[config.mk]
export PLATFORM = asap7
export DESIGN_NAME = alu_cmd_issuer
export DESIGN_NICKNAME = d
export VERILOG_FILES = /design/src/rtl/alu_pkg.sv /design/src/rtl/alu_rsp_fifo.sv /design/src/rtl/alu_cmd_issuer.sv
export SDC_FILE = /design/constraint.sdc
export NUM_CORES = 1
export LEC_CHECK = 0
export ABC_AREA = 1
export ABC_CLOCK_PERIOD_IN_PS = 500
export BUFFER_PORTS_ARGS = -buffer_cell BUFx4_ASAP7_75t_R
export CORE_UTILIZATION = 30
export CORNER = TC
export DETAILED_ROUTE_END_ITERATION = 10
export HOLD_SLACK_MARGIN = 5.0
export PLACE_DENSITY = 0.54
export SETUP_SLACK_MARGIN = 40.0
export SLEW_MARGIN = 10
export SYNTH_ARGS = -nofsm -noshare
export SYNTH_HDL_FRONTEND = slang
export SYNTH_SLANG_ARGS = --single-unit
[constraint.sdc]
# times in ps, capacitances in fF
create_clock -name clk -period 500 [get_ports clk]
set_input_delay 75 -clock clk [delete_from_list [all_inputs] [get_ports clk]]
set_output_delay 75 -clock clk [all_outputs]
set_load 0.5 [all_outputs]
[src/rtl/alu_pkg.sv]
// Shared opcode encodings, issuer FSM states and response flag layout.
// Response flags are packed {carryout, overflow, zero}.
package alu_pkg;

    typedef enum logic [2:0] {
        ALU_ADDU = 3'b000,
        ALU_ADDS = 3'b001,
        ALU_SUBU = 3'b010,
        ALU_SUBS = 3'b011,
        ALU_AND  = 3'b100,
        ALU_OR   = 3'b101,
        ALU_XOR  = 3'b110,
        ALU_SHR  = 3'b111
    } alu_op_t;

    typedef enum logic [1:0] {
        ST_IDLE,
        ST_WAIT,
        ST_CAPTURE
    } issuer_state_t;

    localparam int FLAG_ZERO   = 0;
    localparam int FLAG_OVF    = 1;
    localparam int FLAG_CARRY  = 2;
    localparam int NUM_FLAGS   = 3;
    localparam int OP_W        = 3;
    localparam int ERR_COUNT_W = 8;

    function automatic logic [NUM_FLAGS-1:0] pack_flags(input logic carry,
                                                        input logic ovf,
                                                        input logic zero);
        return {carry, ovf, zero};
    endfunction

endpackage

[src/rtl/alu_rsp_fifo.sv]
// Response queue: first-word-fall-through FIFO, pointers carry an extra wrap bit
// so full and empty are distinguishable. DEPTH must be a power of 2, at least 2.
module alu_rsp_fifo #(
    parameter int WIDTH = 14,
    parameter int DEPTH = 4
) (
    input  logic             clk,
    input  logic             reset,
    input  logic             push,
    input  logic [WIDTH-1:0] push_data,
    input  logic             pop,
    output logic             full,
    output logic             empty,
    output logic [WIDTH-1:0] head
);

    localparam int AW = $clog2(DEPTH);
    localparam logic [AW:0] PTR_ONE = 1;

    logic [WIDTH-1:0] mem_q [DEPTH];
    logic [AW:0]      wr_ptr_q;
    logic [AW:0]      rd_ptr_q;
    logic             do_push;
    logic             do_pop;

    assign empty   = (wr_ptr_q == rd_ptr_q);
    assign full    = (wr_ptr_q[AW] != rd_ptr_q[AW]) &&
                     (wr_ptr_q[AW-1:0] == rd_ptr_q[AW-1:0]);
    assign do_pop  = pop && !empty;
    // A pop in the same cycle frees the slot, so a push into a full queue is legal then.
    assign do_push = push && (!full || do_pop);
    assign head    = mem_q[rd_ptr_q[AW-1:0]];

    always_ff @(posedge clk) begin
        if (do_push) begin
            mem_q[wr_ptr_q[AW-1:0]] <= push_data;
        end
    end

    always_ff @(posedge clk) begin
        if (!reset) begin
            wr_ptr_q <= '0;
            rd_ptr_q <= '0;
        end else begin
            if (do_push) begin
                wr_ptr_q <= wr_ptr_q + PTR_ONE;
            end
            if (do_pop) begin
                rd_ptr_q <= rd_ptr_q + PTR_ONE;
            end
        end
    end

endmodule

[src/rtl/alu_cmd_issuer.sv]
// Issues one command at a time to a fixed-latency external ALU and queues the results.
// Define ALU_ERR_COUNT_EN to add the saturating overflow counter output err_count.
module alu_cmd_issuer
    import alu_pkg::*;
#(
    parameter int NUMBITS   = 8,
    parameter int ALU_LAT   = 1,
    parameter int RSP_DEPTH = 4
) (
    input  logic               clk,
    input  logic               reset,
    input  logic               cmd_valid,
    output logic               cmd_ready,
    input  logic [NUMBITS-1:0] cmd_a,
    input  logic [NUMBITS-1:0] cmd_b,
    input  logic [2:0]         cmd_opcode,
    output logic [NUMBITS-1:0] alu_A,
    output logic [NUMBITS-1:0] alu_B,
    output logic [2:0]         alu_opcode,
    input  logic [NUMBITS-1:0] alu_result,
    input  logic               alu_carryout,
    input  logic               alu_overflow,
    input  logic               alu_zero,
    output logic               rsp_valid,
    input  logic               rsp_ready,
    output logic [NUMBITS-1:0] rsp_result,
    output logic [2:0]         rsp_flags,
    output logic [2:0]         rsp_opcode
`ifdef ALU_ERR_COUNT_EN
    ,
    output logic [ERR_COUNT_W-1:0] err_count
`endif
);

    localparam int          RSP_W    = OP_W + NUMBITS + NUM_FLAGS;
    localparam logic [2:0]  LAT_INIT = 3'(ALU_LAT);

    issuer_state_t      state_q, state_d;
    logic [2:0]         cnt_q, cnt_d;
    logic [NUMBITS-1:0] alu_a_q, alu_b_q;
    alu_op_t            alu_op_q;
    logic               load;
    logic               push;
    logic               pop;
    logic               fifo_full;
    logic               fifo_empty;
    logic [RSP_W-1:0]   push_data;
    logic [RSP_W-1:0]   head;

    // Both handshakes are forced low while reset is held.
    assign cmd_ready  = reset && (state_q == ST_IDLE) && !fifo_full;
    assign rsp_valid  = reset && !fifo_empty;
    assign pop        = rsp_valid && rsp_ready;

    assign alu_A      = alu_a_q;
    assign alu_B      = alu_b_q;
    assign alu_opcode = alu_op_q;

    assign push_data  = {alu_op_q, alu_result, pack_flags(alu_carryout, alu_overflow, alu_zero)};
    assign rsp_opcode = head[RSP_W-1 -: OP_W];
    assign rsp_result = head[NUM_FLAGS +: NUMBITS];
    assign rsp_flags  = head[NUM_FLAGS-1:0];

    always_comb begin
        state_d = state_q;
        cnt_d   = cnt_q;
        load    = 1'b0;
        push    = 1'b0;
        case (state_q)
            ST_IDLE: begin
                if (cmd_valid && cmd_ready) begin
                    load    = 1'b1;
                    cnt_d   = LAT_INIT;
                    state_d = ST_WAIT;
                end
            end
            ST_WAIT: begin
                // WAIT lasts ALU_LAT cycles so the ALU output has settled by CAPTURE.
                if (cnt_q <= 3'd1) begin
                    cnt_d   = 3'd0;
                    state_d = ST_CAPTURE;
                end else begin
                    cnt_d = cnt_q - 3'd1;
                end
            end
            ST_CAPTURE: begin
                push    = 1'b1;
                state_d = ST_IDLE;
            end
            default: begin
                state_d = ST_IDLE;
            end
        endcase
    end

    always_ff @(posedge clk) begin
        if (!reset) begin
            state_q  <= ST_IDLE;
            cnt_q    <= 3'd0;
            alu_a_q  <= '0;
            alu_b_q  <= '0;
            alu_op_q <= ALU_ADDU;
        end else begin
            state_q <= state_d;
            cnt_q   <= cnt_d;
            if (load) begin
                alu_a_q  <= cmd_a;
                alu_b_q  <= cmd_b;
                alu_op_q <= alu_op_t'(cmd_opcode);
            end
        end
    end

    alu_rsp_fifo #(
        .WIDTH (RSP_W),
        .DEPTH (RSP_DEPTH)
    ) u_rsp_fifo (
        .clk       (clk),
        .reset     (reset),
        .push      (push),
        .push_data (push_data),
        .pop       (pop),
        .full      (fifo_full),
        .empty     (fifo_empty),
        .head      (head)
    );

`ifdef ALU_ERR_COUNT_EN
    logic [ERR_COUNT_W-1:0] err_count_q;

    always_ff @(posedge clk) begin
        if (!reset) begin
            err_count_q <= '0;
        end else if (push && alu_overflow && (err_count_q != '1)) begin
            err_count_q <= err_count_q + 8'd1;
        end
    end

    assign err_count = err_count_q;
`endif

endmodule
==> results of run 1 <==
kinds of logic (layout without fill, tap and decap cells):
family	Yosys count	count (layout)	share of synthesized area (%)
AO/OA/AOI/OAI	187	187	29.2
XOR/XNOR	7	7	1.67
buffers and inverters	140	196	11.2
flip-flops	88	88	37.3
AND/OR/NAND/NOR	125	125	20.7
worst paths after layout:
kind	from	to	cells past startpoint
setup reg to reg	u_rsp_fifo.wr_ptr_q[0]$_SDFFE_PN0P_	u_rsp_fifo.mem_q[1][10]$_DFFE_PP_	9
setup / recovery	register	rsp_result[7]	5
hold reg to reg	alu_B[4]$_SDFFE_PN0P_	alu_B[4]$_SDFFE_PN0P_	1
hold / removal	cmd_a[1]	alu_A[1]$_SDFFE_PN0P_	3
flip-flops by register name, indices dropped and copies added (netlist names), named ones only:
name / count
u_rsp_fifo.mem_q: 56
alu_A: 8
alu_B: 8
alu_opcode: 3
cnt_q: 3
u_rsp_fifo.rd_ptr_q: 3
u_rsp_fifo.wr_ptr_q: 3
state_q: 2
layout make-up:
cell class                 count  area, um2  share of cell area (%)
timing repair buffer          75       7.61                    9.61
clock inverter                 1     0.0729                  0.0920
sequential                    88       25.7                    32.4
inverter                     105       4.61                    5.82
tap                          110       3.21                    4.05
multi-input combinational    319       35.5                    44.8
clock buffer                  15       2.58                    3.26
per-stage QoR:
step	power, uW	util [%]	hold WS (ps)
floorplan	327	-	51.4
finish	531	35.4	36.9
CTS	537	35.4	33.5
global placement	363	34.2	52.9
global route	549	35.4	31.1
detailed placement	365	34.2	53.1
placed cells by master (no fill, tap or decap):
| cell | instances |
|---|---|
| INVx1 | 104 |
| OAI21x1 | 96 |
| DFFHQNx1 | 88 |
| BUFx4 | 77 |
| NAND2x1 | 68 |
| AO21x1 | 60 |
| NAND3x1 | 42 |
| AOI21x1 | 29 |
| NOR2x1 | 8 |
| BUFx3 | 6 |
| XOR2x2 | 4 |
| BUFx24 | 3 |
| XNOR2x1 | 2 |
| AND3x1 | 2 |
| BUFx2 | 2 |
| XNOR2x2 | 1 |
| AOI211x1 | 1 |
| NOR2x2 | 1 |
| NAND2x2 | 1 |
| INVx2 | 1 |
| NOR3x1 | 1 |
| AND2x2 | 1 |
| AND5x1 | 1 |
| OA21x2 | 1 |
| BUFx10 | 1 |
| INVx3 | 1 |
| BUFx6f | 1 |
Yosys cell counts, drive strengths merged:
cell type and count:
AND2 1, NAND2 69, NAND3 42, AOI21 29
XNOR2 3, AND3 2, BUF 35, NOR2 9
DFFHQN 88, INV 105, OA21 1, AND5 1
AO21 60, OAI21 96, AOI211 1, XOR2 4
NOR3 1
per-layer routing:
layer / vias up / share of wire (%) / GRT usage [%]
M1: 1839 / - / -
M2: 2342 / 41 / 12.0
M3: 164 / 49 / 11.6
M4: 33 / 8.6 / 3.00
M5: 0 / 1.9 / 1.32
M6: 0 / 0 / 0
M7: - / 0 / 0
power groups by stage:
stage	sequential, uW	combinational [uW]	clock [uW]
after global routing	246	115	187
after detailed placement	254	110	0
after global placement	254	109	0
after floorplan	253	74.2	0
final	245	108	178
after CTS	245	110	181
critical path, cell delays in order (launching register included):
cell and delay (ps):
DFFHQNx1 100, INVx1 78, AO21x1 38, AO21x1 25, NAND2x1 15, BUFx4 24
==> results.json, run 1 <==
{
  "status": "finished clean",
  "tightest_slew_ps": 207,
  "rsz0062_at_grt": "false",
  "nFillCells": 1083,
  "slew_headroom_pct": 35.3,
  "yosys.area.top_type_share_pct": 37.3,
  "synth_top_area_cell": "DFFHQNx1",
  "max-vdd-ir-drop_v": 0.00188,
  "grtUsageTotal_pct": 5.72,
  "finalCritPeriodShare_pct": 85.4,
  "nNetsFinal": 632,
  "m4WireLength_um": 116,
  "cp.arrival_ps": 352,
  "power_density_nw_per_um2": 6710,
  "io_buffers": 68,
  "fp.dieH_um": 17.1,
  "antenna_cells": 0,
  "p_leak_uw": 0.0680,
  "wl_um": 1350,
  "synth.cell_area_um2": 68.8,
  "preCtsSetupSlack_ps": 133,
  "m3_length_um": 656,
  "cts_tree": "built",
  "drc": 0,
  "drv_cap": 0,
  "synth.area.top_cells": "DFFHQNx1, OAI21x1, NAND3x1, NAND2x1, AO21x1",
  "num_vias": 4378,
  "ys.warnings.count": 1,
  "first_global_vias": 4242,
  "r2r_slack_ps": 135,
  "p_sw_share_pct": 25.8,
  "dp_hpwl_um": 940,
  "p_seq_share_pct": 46.2,
  "path_max_fanout": 15,
  "worstSetupPathType": "register to output port",
  "area_growth_pct": 15.1,
  "ant_nets": 0,
  "comb_power_share_pct": 20.4,
  "die_x_um": 17.1,
  "final-hold-violation-count": 0,
  "worst_setup_path_start_kind": "register",
  "start_util_pct": 30.8,
  "fin_cells": 713,
  "cts_setup_buffers": 0,
  "viasPerCell": 6.14,
  "dp_cells": 697,
  "path_clk_slew_ps": 25,
  "clock_latency_ps": 64,
  "core_area_um2": 224,
  "drive_above_1_share_pct": 16.7,
  "fin_ws_ps": 73.0,
  "placed_area_um2": 76.6,
  "fin_crit_ps": 427,
  "wl_per_cell_um": 1.89,
  "die_area_um2": 294,
  "max_freq_ghz": 2.34,
  "io_pins": 69,
  "ctsLongestPathBuffers": 2,
  "syn_inst": 547,
  "rows": 55,
  "pwr-share-clk_pct": 33.5,
  "wl_m2_um": 548,
  "cts_buffers": 9,
  "yosysSeqAreaShare_pct": 37.3,
  "synthDistinctLibCells": 25,
  "endpoint_kind": "output port",
  "syn_area_per_cell_um2": 0.126,
  "grt_max_degree": 43,
  "drv_slew": 0,
  "h-tree-depth": 3,
  "drt_iter0_markers": 54,
  "setup_viol": 0,
  "skew_ps": 3.86,
  "switchingPower_uw": 137,
  "clock_sinks": 88,
  "place_congestion": 0.540,
  "design_area_um2": 79.2,
  "ys_ff_latch": 88,
  "hold_class": "input port to register",
  "grt_pass1_wl_um": 2140,
  "hold_buffers": 0,
  "drt-pass1-iter-count": 3,
  "syn-num-nets": 581,
  "root_buffer": "BUFx4",
  "worst_ep_required_time_ps": 425,
  "overflow": 0,
  "final.setup.tns_ps": 0,
  "p_int_uw": 394,
  "cts_resized": 0
}
(Power assumes the default switching activity.)
==> run 2, diff against run 1 <==
--- a/config.mk
+++ b/config.mk
@@ -5,7 +5,6 @@
 export SDC_FILE = /design/constraint.sdc
 export NUM_CORES = 1
 export LEC_CHECK = 0
-export ABC_AREA = 1
 export ABC_CLOCK_PERIOD_IN_PS = 500
 export BUFFER_PORTS_ARGS = -buffer_cell BUFx4_ASAP7_75t_R
 export CORE_UTILIZATION = 30
==> results.json, run 2 <==
{
  "cts_buffers": 9,
  "final_common_cell": "AO21x1",
  "dp_hpwl_um": 800,
  "drt-pass1-iter-count": 4,
  "fin_ws_ps": 88.3,
  "rows": 51,
  "syn_area_per_cell_um2": 0.123,
  "crit_chain": "BUFx3 > OA211x2 > AO21x1 > BUFx4",
  "tightest_slew_ps": 201,
  "die_area_um2": 257,
  "clock_sinks": 88,
  "preCtsSetupSlack_ps": 106,
  "path_max_fanout": 56,
  "syn-num-nets": 513,
  "first_global_vias": 3832,
  "wl_per_cell_um": 1.94,
  "synth-main-ff-cell": "DFFHQNx1",
  "worst_setup_path_start_kind": "register",
  "root_buffer": "BUFx4",
  "nNetsFinal": 562,
  "area_growth_pct": 16.1,
  "syn_inst": 479,
  "layout_common_cells": "AO21x1, DFFHQNx1, INVx1",
  "finalCritPeriodShare_pct": 82.3,
  "multi_input_area_um2": 26.8,
  "holdWs_ps": 43.2,
  "cts_setup_buffers": 0,
  "final.setup.tns_ps": 0,
  "setup_viol": 0,
  "ys_top_cells_by_count": "AO21x1, DFFHQNx1, INVx1, AND3x1, OA211x2",
  "max-vdd-ir-drop_v": 0.00206,
  "drc": 0,
  "rsz0062_at_grt": "false",
  "fin_crit_ps": 412,
  "endpoint_kind": "output port",
  "die_x_um": 16.0,
  "hold_class": "input port to register",
  "skew_ps": 5.01,
  "ant_nets": 0,
  "worstSetupPathType": "register to output port",
  "h-tree-depth": 3,
  "max_freq_ghz": 2.43,
  "num_vias": 4120,
  "cp.arrival_ps": 337,
  "worst_ep_required_time_ps": 425,
  "grt_max_degree": 57,
  "yosysSeqAreaShare_pct": 43.5,
  "start_util_pct": 30.6,
  "core_area_um2": 193,
  "p_leak_uw": 0.0659,
  "async_flop_share_pct": 0,
  "viasPerCell": 6.49,
  "drt_iter0_markers": 141,
  "design_area_um2": 68.5,
  "synth.cell_area_um2": 59.0,
  "ys_ff_latch": 88,
  "seq_area_um2": 25.7,
  "hold_buffers": 0,
  "cts_resized": 0,
  "yosys.area.top_type_share_pct": 43.5,
  "placed_area_um2": 66.1,
  "path_clk_slew_ps": 29,
  "ys.warnings.count": 1,
  "slew_headroom_pct": 37.3,
  "nFillCells": 935,
  "post-route-util_pct": 35.6,
  "ctsLongestPathBuffers": 2,
  "synth.area.top_cells": "DFFHQNx1, AO21x1, AND3x1, OA211x2, INVx1",
  "largest_reg_flops": 56,
  "overflow": 0,
  "wl_um": 1240,
  "synthDistinctLibCells": 25,
  "drv_slew": 0,
  "grt_pass1_wl_um": 1960,
  "crit_slowest_cell": "OA211x2",
  "io_pins": 69,
  "power_density_nw_per_um2": 7510,
  "cts_tree": "built",
  "place_congestion": 0.521,
  "synth_top_area_cell": "DFFHQNx1",
  "drive_above_1_share_pct": 29.1,
  "slowest_delay_ps": 67,
  "io_buffers": 68,
  "final-hold-violation-count": 0,
  "antenna_cells": 0,
  "drv_cap": 0,
  "status": "finished clean",
  "grtUsageTotal_pct": 5.92,
  "yosysMostFrequentCell": "AO21x1",
  "fp.dieH_um": 16.0,
  "clock_latency_ps": 66
}
==> run 2: logic make-up after synthesis <==
kind of cell	synth area share [%]
buf+inv	11.0
compound gates	26.6
xor+xnor	1.09
simple gates	17.8
flops	43.5
==> run 2: metrics by stage <==
stage	std cells	total power [uW]
finish	635	514
global route	635	530
CTS	635	518
detailed placement	619	364
global placement	619	364
floorplan	479	325
==> run 2: path summary, 6_finish.rpt <==
check / slack [ps] / depth (start not counted) / end / start
max reg2reg: 128 / 5 / u_rsp_fifo.mem_q[2][2]$_DFFE_PP_ / u_rsp_fifo.wr_ptr_q[1]$_SDFFE_PN0P_
min: 43 / 2 / alu_A[0]$_SDFFE_PN0P_ / cmd_a[0]
min reg2reg: 54 / 1 / u_rsp_fifo.mem_q[2][13]$_DFFE_PP_ / u_rsp_fifo.mem_q[2][13]$_DFFE_PP_
max: 88 / 4 / rsp_opcode[1] / register
==> run 2: worst max-delay path, delay by kind of cell (launching register included) <==
| family | cells | cell delay, ps |
|---|---|---|
| AOI/OAI and AO/OA | 2 | 92 |
| DFF | 1 | 61 |
| buffers and inverters | 2 | 83 |
==> run 2: layout make-up <==
class | count | share of cell area [%]
clock buffer | 15 | 3.24
inverter | 79 | 5.05
clock inverter | 1 | 0.170
tap | 102 | 4.34
multi-input combinational | 279 | 39.2
sequential | 88 | 37.5
timing repair buffer | 71 | 10.5
==> run 2: metal layers <==
metal	GRT usage, %	vias to the layer above	wire length [um]
M7	0	-	0
M4	2.69	33	107
M2	13.8	2198	535
M5	1.60	0	29
M3	11.0	190	563
M6	0	0	0
M1	-	1699	-
==> run 2: report_power, final <==
part | total (uW) | switching (uW) | internal (uW) | leakage (uW)
logic | 105 | 39.2 | 65.8 | 0.0432
registers | 249 | 9.19 | 240 | 0.0196
clock network | 160 | 73.8 | 86.4 | 0.00314
